<file path="src/rtl/spi_cmd_framer.sv">
// spi_cmd_framer: turns the SPI slave byte stream into framed commands.
// Each command byte is looked up in a fixed parameter-length table. The
// parameter bytes are then collected, and a single-cycle trigger_action_o is
// issued with a stable cmd_o/params_o. Malformed traffic raises a sticky
// err_code_o.
// Optional feature: define SPI_CMD_TIMEOUT_EN to build the inter-byte timeout.
module spi_cmd_framer #(
  parameter int unsigned MAX_PARAMS     = 5,
  parameter logic [15:0] TIMEOUT_CYCLES = 16'd42000
) (
  input  logic                    clk_i,
  input  logic                    reset_i,
  input  logic                    start_msg_i,
  input  logic                    byte_valid_i,
  input  logic [7:0]              byte_in_i,
  input  logic                    error_clear_i,
  output logic                    trigger_action_o,
  output logic [7:0]              cmd_o,
  output logic [8*MAX_PARAMS-1:0] params_o,
  output logic                    busy_o,
  output logic [1:0]              err_code_o,
  output logic [7:0]              trig_count_o
);

  localparam int unsigned IdxW = (MAX_PARAMS > 1) ? $clog2(MAX_PARAMS) : 1;

  localparam logic [1:0] ErrNone    = 2'b00;
  localparam logic [1:0] ErrUnknown = 2'b01;
  localparam logic [1:0] ErrTrunc   = 2'b10;
  localparam logic [1:0] ErrTimeout = 2'b11;

  typedef enum logic [0:0] {StIdle, StRead} state_e;

  state_e          state_q, state_d;
  logic [7:0]      cmd_q, cmd_d;
  logic [7:0]      params_q [MAX_PARAMS];
  logic [7:0]      params_d [MAX_PARAMS];
  logic [IdxW-1:0] idx_q, idx_d;
  logic [1:0]      remaining_q, remaining_d;
  logic            trig_q, trig_d;
  logic [1:0]      err_q, err_d;
  logic [7:0]      trig_count_q, trig_count_d;
  logic [1:0]      new_err;
  logic            len_known;
  logic [1:0]      len;
  logic            tmo_hit;

  // Parameter-length table for the byte currently on byte_in_i.
  always_comb begin
    len_known = 1'b1;
    len       = 2'd0;
    case (byte_in_i)
      8'd0, 8'd15, 8'd16, 8'd27, 8'd31:         len = 2'd0;
      8'd17:                                    len = 2'd3;
      8'd26, 8'd29, 8'd30, 8'd32, 8'd33, 8'd34: len = 2'd1;
      default:                                  len_known = 1'b0;
    endcase
  end

`ifdef SPI_CMD_TIMEOUT_EN
  logic [15:0] tmo_q, tmo_d;

  // Count idle cycles spent in READ; any byte or any entry into READ restarts it.
  always_comb begin
    tmo_d = 16'd0;
    if (state_q == StRead && state_d == StRead && !byte_valid_i) begin
      tmo_d = tmo_q + 16'd1;
    end
  end

  assign tmo_hit = (state_q == StRead) && (tmo_q == TIMEOUT_CYCLES);

  // Timeout counter register.
  always_ff @(posedge clk_i) begin
    if (reset_i) begin
      tmo_q <= 16'd0;
    end else begin
      tmo_q <= tmo_d;
    end
  end
`else
  assign tmo_hit = 1'b0;
`endif

  // FSM state register.
  always_ff @(posedge clk_i) begin
    if (reset_i) begin
      state_q <= StIdle;
    end else begin
      state_q <= state_d;
    end
  end

  // FSM next state; start_msg_i outranks a same-cycle byte, a byte outranks timeout.
  always_comb begin
    state_d = state_q;
    case (state_q)
      StIdle: begin
        if (!start_msg_i && byte_valid_i && len_known && (len != 2'd0)) begin
          state_d = StRead;
        end
      end
      StRead: begin
        if (start_msg_i) begin
          state_d = StIdle;
        end else if (byte_valid_i) begin
          if (remaining_q == 2'd1) state_d = StIdle;
        end else if (tmo_hit) begin
          state_d = StIdle;
        end
      end
      default: state_d = StIdle;
    endcase
  end

  // FSM outputs and datapath next state: command/param capture, trigger, errors.
  always_comb begin
    cmd_d       = cmd_q;
    params_d    = params_q;
    idx_d       = idx_q;
    remaining_d = remaining_q;
    trig_d      = 1'b0;
    new_err     = ErrNone;
    case (state_q)
      StIdle: begin
        if (!start_msg_i && byte_valid_i) begin
          cmd_d = byte_in_i;
          idx_d = '0;
          if (!len_known) begin
            new_err = ErrUnknown;
          end else if (len == 2'd0) begin
            trig_d = 1'b1;
          end else begin
            remaining_d = len;
          end
        end
      end
      StRead: begin
        if (start_msg_i) begin
          new_err = ErrTrunc;
        end else if (byte_valid_i) begin
          params_d[idx_q] = byte_in_i;
          idx_d           = idx_q + 1'b1;
          if (remaining_q == 2'd1) begin
            trig_d = 1'b1;
          end else begin
            remaining_d = remaining_q - 2'd1;
          end
        end else if (tmo_hit) begin
          new_err = ErrTimeout;
        end
      end
      default: ;
    endcase

    // Sticky first error; a clear in the same cycle as a new error keeps the new one.
    err_d = error_clear_i ? ErrNone : err_q;
    if (new_err != ErrNone && (err_q == ErrNone || error_clear_i)) begin
      err_d = new_err;
    end

    trig_count_d = trig_d ? trig_count_q + 8'd1 : trig_count_q;
  end

  // Datapath registers.
  always_ff @(posedge clk_i) begin
    if (reset_i) begin
      cmd_q        <= 8'h00;
      idx_q        <= '0;
      remaining_q  <= 2'd0;
      trig_q       <= 1'b0;
      err_q        <= ErrNone;
      trig_count_q <= 8'd0;
      for (int i = 0; i < int'(MAX_PARAMS); i++) params_q[i] <= 8'h00;
    end else begin
      cmd_q        <= cmd_d;
      idx_q        <= idx_d;
      remaining_q  <= remaining_d;
      trig_q       <= trig_d;
      err_q        <= err_d;
      trig_count_q <= trig_count_d;
      for (int i = 0; i < int'(MAX_PARAMS); i++) params_q[i] <= params_d[i];
    end
  end

  // Pack the parameter buffer, params[0] in the low byte.
  always_comb begin
    params_o = '0;
    for (int i = 0; i < int'(MAX_PARAMS); i++) params_o[8*i +: 8] = params_q[i];
  end

  assign trigger_action_o = trig_q;
  assign cmd_o            = cmd_q;
  assign busy_o           = (state_q == StRead);
  assign err_code_o       = err_q;
  assign trig_count_o     = trig_count_q;

endmodule

</file>
<file path="config.mk">
export PLATFORM = ihp-sg13g2
export DESIGN_NAME = spi_cmd_framer
export DESIGN_NICKNAME = d
export VERILOG_FILES = /design/src/rtl/spi_cmd_framer.sv
export SDC_FILE = /design/constraint.sdc
export NUM_CORES = 1
export LEC_CHECK = 0
export BUFFER_PORTS_ARGS = -buffer_cell sg13g2_buf_2
export CORE_ASPECT_RATIO = 1.5
export CORE_UTILIZATION = 56
export CTS_BUF_LIST = sg13g2_buf_2
export DETAILED_ROUTE_END_ITERATION = 8
export PLACE_DENSITY = 0.82
export SLEW_MARGIN = 20
export SYNTH_ARGS = -nofsm -noshare
export SYNTH_HDL_FRONTEND = slang
export SYNTH_SLANG_ARGS = --single-unit
</file>
<file path="constraint.sdc">
create_clock -name clk_i -period 1.4 [get_ports clk_i]
set_input_delay 0.28 -clock clk_i [delete_from_list [all_inputs] [get_ports clk_i]]
set_output_delay 0.28 -clock clk_i [all_outputs]
set_load 0.005 [all_outputs]
</file>
**Word-level counts from Yosys, hierarchy flattened**

Cells that the tools add are included.

- Flip-flop bits (word level): 65
- Output and inout port bits: 60
- Input port bits: 13

- Add/sub/neg operators: 3
- Reductions and logical operators: 19
- Mux-type cells: 34
- Equality and inequality tests: 18
- Bitwise logic cells: 3
- $lt $le $gt $ge: 2

Operators by type and width:

| cell | count |
|---|---|
| 8-bit by 5-bit equality test with 1-bit output, second input constant | 7 |
| 40-bit bitwise mux | 1 |
| 8-bit demux with 3-bit select | 1 |
| 8-bit by 6-bit equality test with 1-bit output, second input constant | 3 |
| 2-bit 2-to-1 mux | 9 |
| 1-bit 2-to-1 mux | 13 |
| 2-bit != test, second input constant | 6 |
| 2-bit case mux with 2 select lines | 3 |
| 12-bit OR reduction | 1 |
| 3-bit 2-to-1 mux | 3 |
| 8-bit by 1-bit adder with 8-bit output, second input constant | 1 |
| 8-bit by 4-bit equality test with 1-bit output, second input constant | 1 |
| 8-bit logical NOT | 1 |
| 8-bit 2-to-1 mux | 1 |
| 3-bit case mux with 2 select lines | 1 |
| 3-bit AND reduction | 2 |
| 6-bit AND reduction | 1 |
| 2-bit nonzero test | 3 |
| 6-bit OR reduction | 1 |
| 1-bit logical AND | 5 |
| 4-bit >= comparator, second input constant | 1 |
| 2-bit logical NOT | 2 |
| 4-bit by 1-bit < comparator with 1-bit output, second input constant | 1 |
| 3-bit inverter with 4-bit output | 1 |
| 8 further kinds | 10 |

**Logic depth before layout (Yosys ltp)**

Gate-level depths: netlist of the first run.

- Depth after elaboration: 9
- Gate-level depth with buffers: 6
- Mapped depth without buffers: 5

**Worst setup path before layout of the first run**

Ideal clock, no wire load.

- Kind: input to register
- From: input byte_in_i[5]
- To: register trig_count_q[2], in the netlist trig_count_o[2]
- Library setup time: 0.122 ns
- Path buffers: 1
- Required time: 1.278 ns
- Cell stages on the path: 6
- Slack: 0.191 ns
- Data arrival time: 1.087 ns
- Cell sequence: buf_8 > nor3_2 > and4_2 > o21ai_1 > a21oi_1 > mux2_1

- Longest elaborated chain between the ends: 8
- Elaborated cells on any way between the ends: 21

Ends and longest elaborated chain:

| item | line | text |
|---|---|---|
| from (decl) | 15 | `input logic [7:0] byte_in_i,` |
| 8-bit by 5-bit equality test with 1-bit output / 8-bit by 6-bit equality test with 1-bit output (equally long branches) | 52 | `case (byte_in_i)` |
| 6-bit OR reduction | -- |  |
| 2-bit case mux with 2 select lines | 52 |  |
| 2-bit logical NOT | 131 | `end else if (len == 2'd0) begin` |
| 1-bit 2-to-1 mux | 131 |  |
| 1-bit 2-to-1 mux (*) | 129 | `if (!len_known) begin` |
| 1-bit 2-to-1 mux (*) | 126 | `if (!start_msg_i && byte_valid_i) begin` |
| 1-bit case mux with 2 select lines (*) | 124 | `case (state_q)` |
| to (signal assigned) | 181 | `trig_count_q <= trig_count_d;` |
| to (decl) | 42 | `logic [7:0] trig_count_q, trig_count_d;` |

Every way passes the cells marked *; elsewhere a longest branch is shown, timed or not.
A chain may end at the register's enable or synchronous reset.

**Worst setup path in the final report of the first run**

- From: register state_q, in the netlist busy_o
- To: register params_q, in the netlist params_o[1]

- Longest elaborated chain between the ends: 1

Ends and longest elaborated chain:

| item | line | text |
|---|---|---|
| from (decl) | 34 | `state_e state_q, state_d;` |
| from (signal assigned) | 88 | `state_q <= StIdle;` |
| from (signal assigned) | 90 | `state_q <= state_d;` |
| 3-bit AND reduction (no line) | -- |  |
| to (decl) | 36 | `logic [7:0] params_q [MAX_PARAMS];` |

Every way passes these cells.

==> flow_metrics.env, run 1 <==
export IMPL_hold_slack_ns=0.138
export IMPL_wirelength_mm=11.9
export IMPL_period_needed_ns=1.15
export IMPL_drc=0
export IMPL_crit_family="simple AND/OR/NAND/NOR gates"
export IMPL_antenna_cells=0
export IMPL_drt_pass1_iter_count=4
export IMPL_cpPeakStageDelay_ns=0.21
export IMPL_drive_above_1_share_pct=19.5
export IMPL_first_global_vias=2797
export IMPL_numPortBuffers=72
export IMPL_synth_compound_area_share_pct=12.7
export IMPL_ctsResizeCount=0
export IMPL_overflow=0
export IMPL_synth_comb_area_leader="simple AND/OR/NAND/NOR gates"
export IMPL_cts_sinks=65
export IMPL_cts_max_path_buffers=2
export IMPL_drtIter0Drc=180
export IMPL_dpl_hpwl_mm=9.22
export IMPL_worstHoldPathType="in -> reg"
export IMPL_clk_pin_slew_ns=0.07
export IMPL_yosysUniqueCellTypes=34
export IMPL_yosys_area_share_simple_pct=25.9
export IMPL_power_density_mw_per_mm2=469
export IMPL_slew_headroom_pct=86.9
export IMPL_die_height_um=159
export IMPL_cp_cell_sequence="nand3b_1 > buf_2 > nor4_2 > buf_1 > nand2b_1 > a21oi_1"
export IMPL_tapCellCount=0
export IMPL_grt_max_degree=17
export IMPL_p_leak_nw=201
export IMPL_final_max_slew_viol_count=0
export IMPL_tightest_slew_ns=0.328
export IMPL_muxShareOfSynthArea_pct=1.57
export IMPL_peakVddDrop_v=0.00388
export IMPL_final_hold_violation_count=0
export IMPL_track_usage_pct=9.17
export IMPL_via_per_inst=5.37
export IMPL_startpoint_type="flop"
export IMPL_tritoncts="built"
export IMPL_violations="fanout limit"
export IMPL_syn_avg_cell_area_um2=16.8
export IMPL_path_buf_inv=2
export IMPL_rsz0062_at_grt="no"
export IMPL_clkLatencyLatePin_ns=0.32
export IMPL_finalCritPeriodShare_pct=82.3
export IMPL_netlist_area_mm2=0.00576
export IMPL_htree_levels=4
export IMPL_final_common_cell="buf_2"
export IMPL_ys_warn_count=1
export IMPL_routabilityCongestion=0.485
export IMPL_vias=2863
export IMPL_row_count=32
export IMPL_status="finished, violations left"
export IMPL_ctsHoldBuffers=0
export IMPL_drv_fanout=1
export IMPL_worstPathArrival_ns=1.36
export IMPL_fp_dieW_um=118
export IMPL_die_area_mm2=0.0188
export IMPL_syn2layout_area_growth_pct=25.4
export IMPL_synth_xor_area_share_pct=0.252
export IMPL_grt_pass1_wl_mm=18.8
export IMPL_postRouteAntennaNets=0
export IMPL_io_pins=73
export IMPL_cts_buffers_inserted=17
export IMPL_initial_utilization_pct=57.7
export IMPL_fin_skew_ns=0.0122
export IMPL_netlist_instances=344
export IMPL_path_class="reg -> reg"
export IMPL_finalSetupViolCount=0
export IMPL_synth_seq_cells=65
export IMPL_worstSetupEndpointType="flop"
export IMPL_seq_area_frac_synth_pct=55.2
export IMPL_cts_root_buf="buf_2"
export IMPL_routedWlPerCell_um=22.3
export IMPL_core_mm2=0.00999
export IMPL_nets=533
export IMPL_tns_ns=0
export IMPL_maxCapViolations=0
export IMPL_antenna_found_initial=0
export IMPL_cts_setup_buffers=0
export IMPL_finalInstanceArea_mm2=0.00723
export IMPL_cp_required_ns=1.61
export IMPL_fmax_ghz=0.867
export IMPL_critical_path_max_fanout=8
export IMPL_layout_common_cells="buf_2 (92), dfrbpq_1 (65), tiehi (65), nand2_1 (61), a21oi_1 (61)"
export IMPL_crit_slowest_cell="nor4_2"
export IMPL_postPlaceCellArea_mm2=0.00699
-- cells in the mapped netlist --
| library cell | count | area share, % |
|---|---|---|
| a21o_1 | 5 | 1.1 |
| a21oi_1 | 61 | 9.6 |
| a21oi_2 | 1 | 0.25 |
| a221oi_1 | 1 | 0.25 |
| a22oi_1 | 1 | 0.19 |
| and2_1 | 1 | 0.16 |
| and2_2 | 1 | 0.19 |
| and3_1 | 1 | 0.22 |
| and4_2 | 1 | 0.28 |
| buf_1 | 12 | 1.5 |
| buf_2 | 6 | 0.94 |
| buf_4 | 3 | 0.76 |
| buf_8 | 1 | 0.41 |
| dfrbpq_1 | 65 | 55 |
| inv_1 | 7 | 0.66 |
| mux2_1 | 5 | 1.6 |
| nand2_1 | 61 | 7.7 |
| nand2b_1 | 44 | 6.9 |
| nand2b_2 | 2 | 0.50 |
| nand3_1 | 9 | 1.4 |
| nand3b_1 | 2 | 0.44 |
| nand4_1 | 2 | 0.38 |
| nor2_1 | 13 | 1.6 |
| nor2_2 | 1 | 0.19 |
| nor2b_1 | 10 | 1.6 |
| nor3_1 | 3 | 0.47 |
| nor3_2 | 2 | 0.57 |
| nor4_1 | 6 | 1.1 |
| nor4_2 | 4 | 1.5 |
| o21ai_1 | 8 | 1.3 |
| or2_1 | 1 | 0.16 |
| or3_1 | 2 | 0.44 |
| tiehi | 1 | 0.13 |
| xnor2_1 | 1 | 0.25 |
-- flip-flops by register name, summed over array words and instances (netlist names) --
register          count
cmd_o                 8
err_code_o            2
trigger_action_o      1
idx_q                 3
busy_o                1
params_o             40
remaining_q           2
trig_count_o          8
-- final timing paths --
| check | depth (start not counted) | start | slack, ns | endpoint |
|---|---|---|---|---|
| worst min register to register | 2 | cmd_o[0]$_SDFFE_PP0P_ | 0.30 | cmd_o[0]$_SDFFE_PP0P_ |
| worst min-delay path | 2 | reset_i | 0.14 | err_code_o[1]$_SDFFE_PP0P_ |
| worst max-delay path | 6 | busy_o$_SDFF_PP0_ | 0.25 | params_o[1]$_SDFFE_PP0P_ |
| worst max register to register | 6 | busy_o$_SDFF_PP0_ | 0.25 | params_o[1]$_SDFFE_PP0P_ |
-- per-layer routing --
metal   routed length (µm)  GRT usage (%)  share of wire (%)  vias up
Metal1                   -              -                  -     1508
Metal2                6900           25.8                 58     1270
Metal3                4530           12.2                 38       85
Metal4                 435          0.297                3.7        0
Metal5                   0              0                  0        -
-- kinds of logic (layout without fill, tap and decap cells) --
logic type | after synthesis | in the layout
AOI/OAI and AO/OA | 77 | 77
xor gates and xnor gates | 1 | 1
buffers and inverters | 29 | 154
DFF | 65 | 65
muxes | 5 | 5
other | 1 | 65
and+or+nand+nor | 166 | 166
-- cell type report --
type                    instances  area (µm²)
flip-flops and latches         65        3180
fillers                       495        2760
multi-input cells             249        2330
repair buffers                115         971
tie cells                      65         472
clock buffers                  17         154
clock inverters                15        81.6
inverters                       7        38.1
-- through the flow --
| step | worst slack [ns] | util, % | power (mW) | std cells |
|---|---|---|---|---|
| 2_1_floorplan | 0.191 | - | 2.65 | 408 |
| 3_3_place_gp | 0.0832 | 70.0 | 2.70 | 501 |
| 3_5_place_dp | 0.0580 | 70.0 | 2.71 | 501 |
| 4_1_cts | 0.235 | 72.4 | 3.40 | 533 |
| 5_1_grt | 0.125 | 72.4 | 3.51 | 533 |
| 6_report | 0.247 | 72.4 | 3.39 | 533 |
-- worst register-to-register path: stages (launching register included) --
cell and delay [ns]:
dfrbpq_1 0.20, nand3b_1 0.10, buf_2 0.16, nor4_2 0.21
buf_1 0.19, nand2b_1 0.10, a21oi_1 0.07
-- power breakdown --
part           internal [mW]  switching [mW]  total (mW)
clock                  0.268           0.458       0.726
sequential              2.51         0.00627        2.52
combinational         0.0456          0.0998       0.145
Power figures use the tool's default switching activity.
==> run 2: changes to the inputs <==
CORE_UTILIZATION = 51   (was 56)
PLACE_DENSITY = 0.79   (was 0.82)
clock period = 1 ns   (was 1.4 ns; I/O delays follow)
==> run 2 against run 1 <==
The flow finishes with violations (fanout limit, setup timing). Global-route usage down 0.46 points. Final area increased by 6.4%. Cell count is 7.5% higher. Die area rose by 7.2%. Routed wire length is 2.0% higher. Critical path type unchanged. Highest routed layer unchanged.
==> flow_metrics.env, run 2 (synthesis results as in run 1) <==
export IMPL_grt_max_degree=17
export IMPL_drtIter0Drc=154
export IMPL_io_pins=73
export IMPL_grt_busiest_layer="Metal2"
export IMPL_power_density_mw_per_mm2=618
export IMPL_syn2layout_area_growth_pct=33.3
export IMPL_overflow=0
export IMPL_combPwrFrac_pct=4.8
export IMPL_period_needed_ns=1.06
export IMPL_finalSetupViolCount=24
export IMPL_cts_root_buf="buf_2"
export IMPL_drt_pass1_iter_count=4
export IMPL_cp_required_ns=1.21
export IMPL_cts_max_path_buffers=2
export IMPL_rsz0062_at_grt="yes"
export IMPL_worstPathArrival_ns=1.27
export IMPL_clkLatencyLatePin_ns=0.33
export IMPL_row_count=34
export IMPL_postRouteAntennaNets=0
export IMPL_grt_pass1_wl_mm=19.2
export IMPL_startpoint_type="flop"
export IMPL_crit_slowest_cell="dfrbpq_2"
export IMPL_fillers=571
export IMPL_numPortBuffers=72
export IMPL_cts_sinks=65
export IMPL_critical_path_max_fanout=3
export IMPL_tapCellCount=0
export IMPL_cts_buffers_inserted=17
export IMPL_drc=0
export IMPL_hold_slack_ns=0.118
export IMPL_final_instance_count_excl_fill=573
export IMPL_p_leak_nw=245
export IMPL_clkPwrFrac_pct=21.0
export IMPL_die_area_mm2=0.0201
export IMPL_fin_skew_ns=0.00746
export IMPL_tightest_slew_ns=0.389
export IMPL_cpPeakStageDelay_ns=0.20
export IMPL_p_seq_share_pct=74.2
export IMPL_die_height_um=165
export IMPL_drive_above_1_share_pct=24.6
export IMPL_track_usage_pct=8.71
export IMPL_htree_levels=4
export IMPL_wirelength_mm=12.1
export IMPL_p_int_mw=3.97
export IMPL_use_metal3_pct=11.7
export IMPL_cp_cell_sequence="nand3b_1 > buf_1 > nand2b_2 > or3_1 > a21oi_2 > mux2_1"
export IMPL_netSwitchingFraction_pct=16.4
export IMPL_worstHoldPathType="in -> reg"
export IMPL_use_metal4_pct=0.418
export IMPL_dpl_hpwl_mm=9.61
export IMPL_routabilityCongestion=0.491
export IMPL_finalCritPeriodShare_pct=106
export IMPL_regArea_mm2=0.00319
export IMPL_largest_reg_flops=40
export IMPL_final_common_cell="buf_2"
export IMPL_maxCapViolations=0
export IMPL_via_per_inst=5.08
export IMPL_worstSetupEndpointType="flop"
export IMPL_multi_input_area_mm2=0.00240
export IMPL_status="finished, violations left"
export IMPL_fmax_ghz=0.941
export IMPL_layout_common_cells="buf_2 (109), tiehi (65), dfrbpq_1 (63), nand2_1 (58), buf_1 (58)"
export IMPL_postPlaceCellArea_mm2=0.00731
export IMPL_pre_cts_ws_ns=-0.217
export IMPL_fin_total_pwr_mw=4.75
export IMPL_grt_util_metal2_pct=24.1
export IMPL_core_mm2=0.0111
export IMPL_path_class="reg -> reg"
export IMPL_fp_dieW_um=122
export IMPL_slew_headroom_pct=84.5
export IMPL_finalInstanceArea_mm2=0.00769
export IMPL_first_global_vias=2989
export IMPL_clk_pin_slew_ns=0.06
export IMPL_layout_setup_ws_ns=-0.0626
export IMPL_violations="fanout limit, setup timing"
export IMPL_routedWlPerCell_um=21.1
export IMPL_dp_cells=538
export IMPL_peakVddDrop_v=0.0169
export IMPL_final_max_slew_viol_count=0
export IMPL_vias=2913
export IMPL_antenna_cells=0
export IMPL_nets=573
export IMPL_drv_fanout=1
export IMPL_ctsHoldBuffers=0
export IMPL_final_hold_violation_count=0
export IMPL_initial_utilization_pct=51.9
export IMPL_p_switching_mw=0.779
export IMPL_tritoncts="built"
export IMPL_antenna_found_initial=0
-- run 2: cell count changes in the layout (fill, tap and decap cells not counted), moves of 3 or more --
cell	delta
nand2_1	-3
a21oi_2	+9
nand2_2	+3
a21oi_1	-9
buf_1	+18
buf_2	+17
buf_8	+3
-- run 2: per-layer routing --
| metal | share of wire, % | routed length [µm] | vias up |
|---|---|---|---|
| Metal2 | 60 | 7310 | 1264 |
| Metal4 | 3.3 | 396 | 0 |
| Metal3 | 36 | 4400 | 60 |
| Metal1 | - | - | 1589 |
| Metal5 | 0 | 0 | - |
-- run 2: layout make-up --
class                      instances  area share [%]
clock buffer                      17            2.01
clock inverter                    15            1.06
inverter                           7           0.496
multi-input combinational        249            31.2
sequential                        65            41.5
tie                               65            6.14
timing repair buffer             155            17.6
-- run 2: per-stage QoR --
| step | setup TNS, ns | utilization (%) |
|---|---|---|
| floorplan | -0.364 | - |
| global placement | -4.83 | 65.8 |
| detailed placement | -6.12 | 65.8 |
| CTS | -0.549 | 68.5 |
| global route | -4.01 | 69.2 |
| finish | -0.481 | 69.2 |
-- run 2: critical path: cells and delay by family, from the launching register on --
| kind | cells | cell delay, ns |
|---|---|---|
| and+or+nand+nor | 3 | 0.41 |
| muxes | 1 | 0.16 |
| AOI/OAI and AO/OA | 1 | 0.08 |
| buffers and inverters | 1 | 0.09 |
| DFF | 1 | 0.20 |
-- run 2: path summary, 6_finish.rpt --
kind	endpoint	start	slack, ns	cells past startpoint
max	trig_count_o[7]$_SDFFE_PP0P_	busy_o$_SDFF_PP0_	-0.06	6
min	err_code_o[1]$_SDFFE_PP0P_	error_clear_i	0.12	3
max reg2reg	trig_count_o[7]$_SDFFE_PP0P_	busy_o$_SDFF_PP0_	-0.06	6
min reg2reg	cmd_o[0]$_SDFFE_PP0P_	cmd_o[0]$_SDFFE_PP0P_	0.31	2
-- run 2: power by group through the flow --
stage / logic, mW / clock network [mW] / registers, mW
3_3_place_gp: 0.215 / 0 / 3.59
3_5_place_dp: 0.220 / 0 / 3.59
2_1_floorplan: 0.123 / 0 / 3.59
5_1_grt: 0.257 / 1.14 / 3.52
4_1_cts: 0.223 / 1.02 / 3.53
6_report: 0.227 / 0.999 / 3.53
-- run 2: what timing repair did --
action	in CTS	in global routing
setup buffers	0	3
pin swaps	9	1
gates resized for setup	14	12
endpoints found under the setup margin	22	53
endpoints found under the hold margin	0	0
==> run 3: changes to the inputs <==
PLACE_DENSITY = 0.8   (was 0.79)
==> run 3 against run 2 <==
The flow still finishes with violations (fanout limit, setup timing). Total power is 0.64% higher. Combinational power grew 5%. Clock power hardly changed. Via count up 5.4%. Core utilization is 3.2 points higher. Largest power group unchanged.
==> flow_metrics.env, run 3 (synthesis results as in run 1) <==
export IMPL_status="finished, violations left"
export IMPL_violations="fanout limit, setup timing"
export IMPL_numPortBuffers=72
export IMPL_die_height_um=165
export IMPL_startpoint_type="flop"
export IMPL_fp_dieW_um=122
export IMPL_path_class="reg -> reg"
export IMPL_routedWlPerCell_um=23.1
export IMPL_power_density_mw_per_mm2=595
export IMPL_tritoncts="built"
export IMPL_crit_family="simple AND/OR/NAND/NOR gates"
export IMPL_layout_common_cells="buf_2 (110), tiehi (65), dfrbpq_1 (64), buf_1 (49), nand2b_1 (43)"
export IMPL_drive_above_1_share_pct=34.9
export IMPL_p_leak_nw=237
export IMPL_layout_setup_ws_ns=-0.123
export IMPL_grt_max_degree=17
export IMPL_crit_top_cell="buf_2"
export IMPL_cp_cell_sequence="nand3b_1 > buf_4 > buf_2 > nor4_2 > buf_2 > nand2b_2 > a21oi_2"
export IMPL_cts_sinks=65
export IMPL_hold_slack_ns=0.0923
export IMPL_via_per_inst=5.36
export IMPL_clk_pin_slew_ns=0.06
export IMPL_tightest_slew_ns=0.263
export IMPL_nets=573
export IMPL_cp_required_ns=1.21
export IMPL_die_area_mm2=0.0201
export IMPL_drt_pass1_iter_count=4
export IMPL_tapCellCount=0
export IMPL_worstPathArrival_ns=1.33
export IMPL_postRouteAntennaNets=0
export IMPL_metal4_wirelength_um=725
export IMPL_worstHoldPathType="in -> reg"
export IMPL_pre_cts_ws_ns=-0.220
export IMPL_crit_slowest_cell="dfrbpq_2"
export IMPL_ctsHoldBuffers=0
export IMPL_fin_skew_ns=0.0118
export IMPL_worstSetupEndpointType="flop"
export IMPL_largest_reg_flops=40
export IMPL_drv_fanout=1
export IMPL_tns_ns=-4.35
export IMPL_syn2layout_area_growth_pct=39.4
export IMPL_dpl_hpwl_mm=10.0
export IMPL_routabilityCongestion=0.471
export IMPL_initial_utilization_pct=51.9
export IMPL_clkLatencyLatePin_ns=0.34
export IMPL_wirelength_mm=13.2
export IMPL_drtIter0Drc=180
export IMPL_routed_wl_metal3_mm=4.71
export IMPL_slew_headroom_pct=89.5
export IMPL_first_global_vias=3109
export IMPL_cts_buffers_inserted=17
export IMPL_final_max_slew_viol_count=0
export IMPL_final_hold_violation_count=0
export IMPL_finalSetupViolCount=47
export IMPL_route_layer_metal2_wl_mm=7.79
export IMPL_maxCapViolations=0
export IMPL_cts_root_buf="buf_2"
export IMPL_cpPeakStageDelay_ns=0.20
export IMPL_finalCritPeriodShare_pct=112
export IMPL_htree_levels=4
export IMPL_critical_path_max_fanout=5
export IMPL_vias=3069
export IMPL_grt_pass1_wl_mm=20.3
export IMPL_antenna_cells=0
export IMPL_core_mm2=0.0111
export IMPL_overflow=0
export IMPL_row_count=34
export IMPL_period_needed_ns=1.12
export IMPL_cts_max_path_buffers=2
export IMPL_drc=0
export IMPL_io_pins=73
export IMPL_track_usage_pct=9.22
export IMPL_peakVddDrop_v=0.00823
export IMPL_path_buf_inv=3
export IMPL_final_common_cell="buf_2"
export IMPL_antenna_found_initial=0
export IMPL_fmax_ghz=0.890
export IMPL_rsz0062_at_grt="yes"
[run 3: changes by cell type in the layout (fill, tap and decap cells not counted), moves of 2 or more]
cell,delta
a21oi_1,-23
a21oi_2,+23
buf_1,-9
buf_4,+3
buf_8,+5
nand2_1,-24
nand2_2,+24
nor4_1,-2
nor4_2,+2
[run 3: cell type report]
class / count / area, µm²
sequential: 65 / 3190
fill: 507 / 3070
multi-input combinational: 249 / 2640
timing repair buffer: 155 / 1460
tie: 65 / 472
clock buffer: 17 / 154
clock inverter: 15 / 81.6
inverter: 7 / 38.1
[run 3: power breakdown]
group	internal, mW	switching (mW)	total, mW
logic	0.0781	0.161	0.239
clock network	0.375	0.643	1.02
registers	3.52	0.00846	3.53
total	3.97	0.812	4.78
[run 3: metal layers]
metal	track usage, %	vias up	part of all wire [%]
Metal1	-	1595	-
Metal2	26.2	1357	59
Metal3	12.0	115	36
Metal4	0.256	2	5.5
Metal5	0	-	0
[run 3: path summary, 6_finish.rpt]
path,depth (start not counted),end,from,slack (ns)
setup / recovery,7,params_o[39]$_SDFFE_PP0P_,busy_o$_SDFF_PP0_,-0.12
hold / removal,3,err_code_o[1]$_SDFFE_PP0P_,error_clear_i,0.09
setup reg to reg,7,params_o[39]$_SDFFE_PP0P_,busy_o$_SDFF_PP0_,-0.12
hold reg to reg,2,cmd_o[3]$_SDFFE_PP0P_,cmd_o[3]$_SDFFE_PP0P_,0.31
[run 3: through the flow]
stage | area, µm² | utilization, % | power, mW | cells
after global placement | 7280 | 65.6 | 3.80 | 534
final | 8040 | 72.4 | 4.78 | 573
after CTS | 7700 | 69.4 | 4.78 | 569
after global routing | 8040 | 72.4 | 4.94 | 573
after detailed placement | 7280 | 65.6 | 3.81 | 534
after floorplan | 6280 | - | 3.71 | 408
[run 3: worst reg2reg max path, stage by stage (launching register included)]
cell and delay [ns]:
dfrbpq_2 0.20, nand3b_1 0.12, buf_4 0.12, buf_2 0.09, nor4_2 0.14, buf_2 0.16
nand2b_2 0.11, a21oi_2 0.06
[run 3: timing repair]
item | in CTS | in global routing
setup buffers | 4 | 4
setup endpoints to repair | 28 | 56
gates resized for setup | 35 | 53
pin swaps | 11 | 21
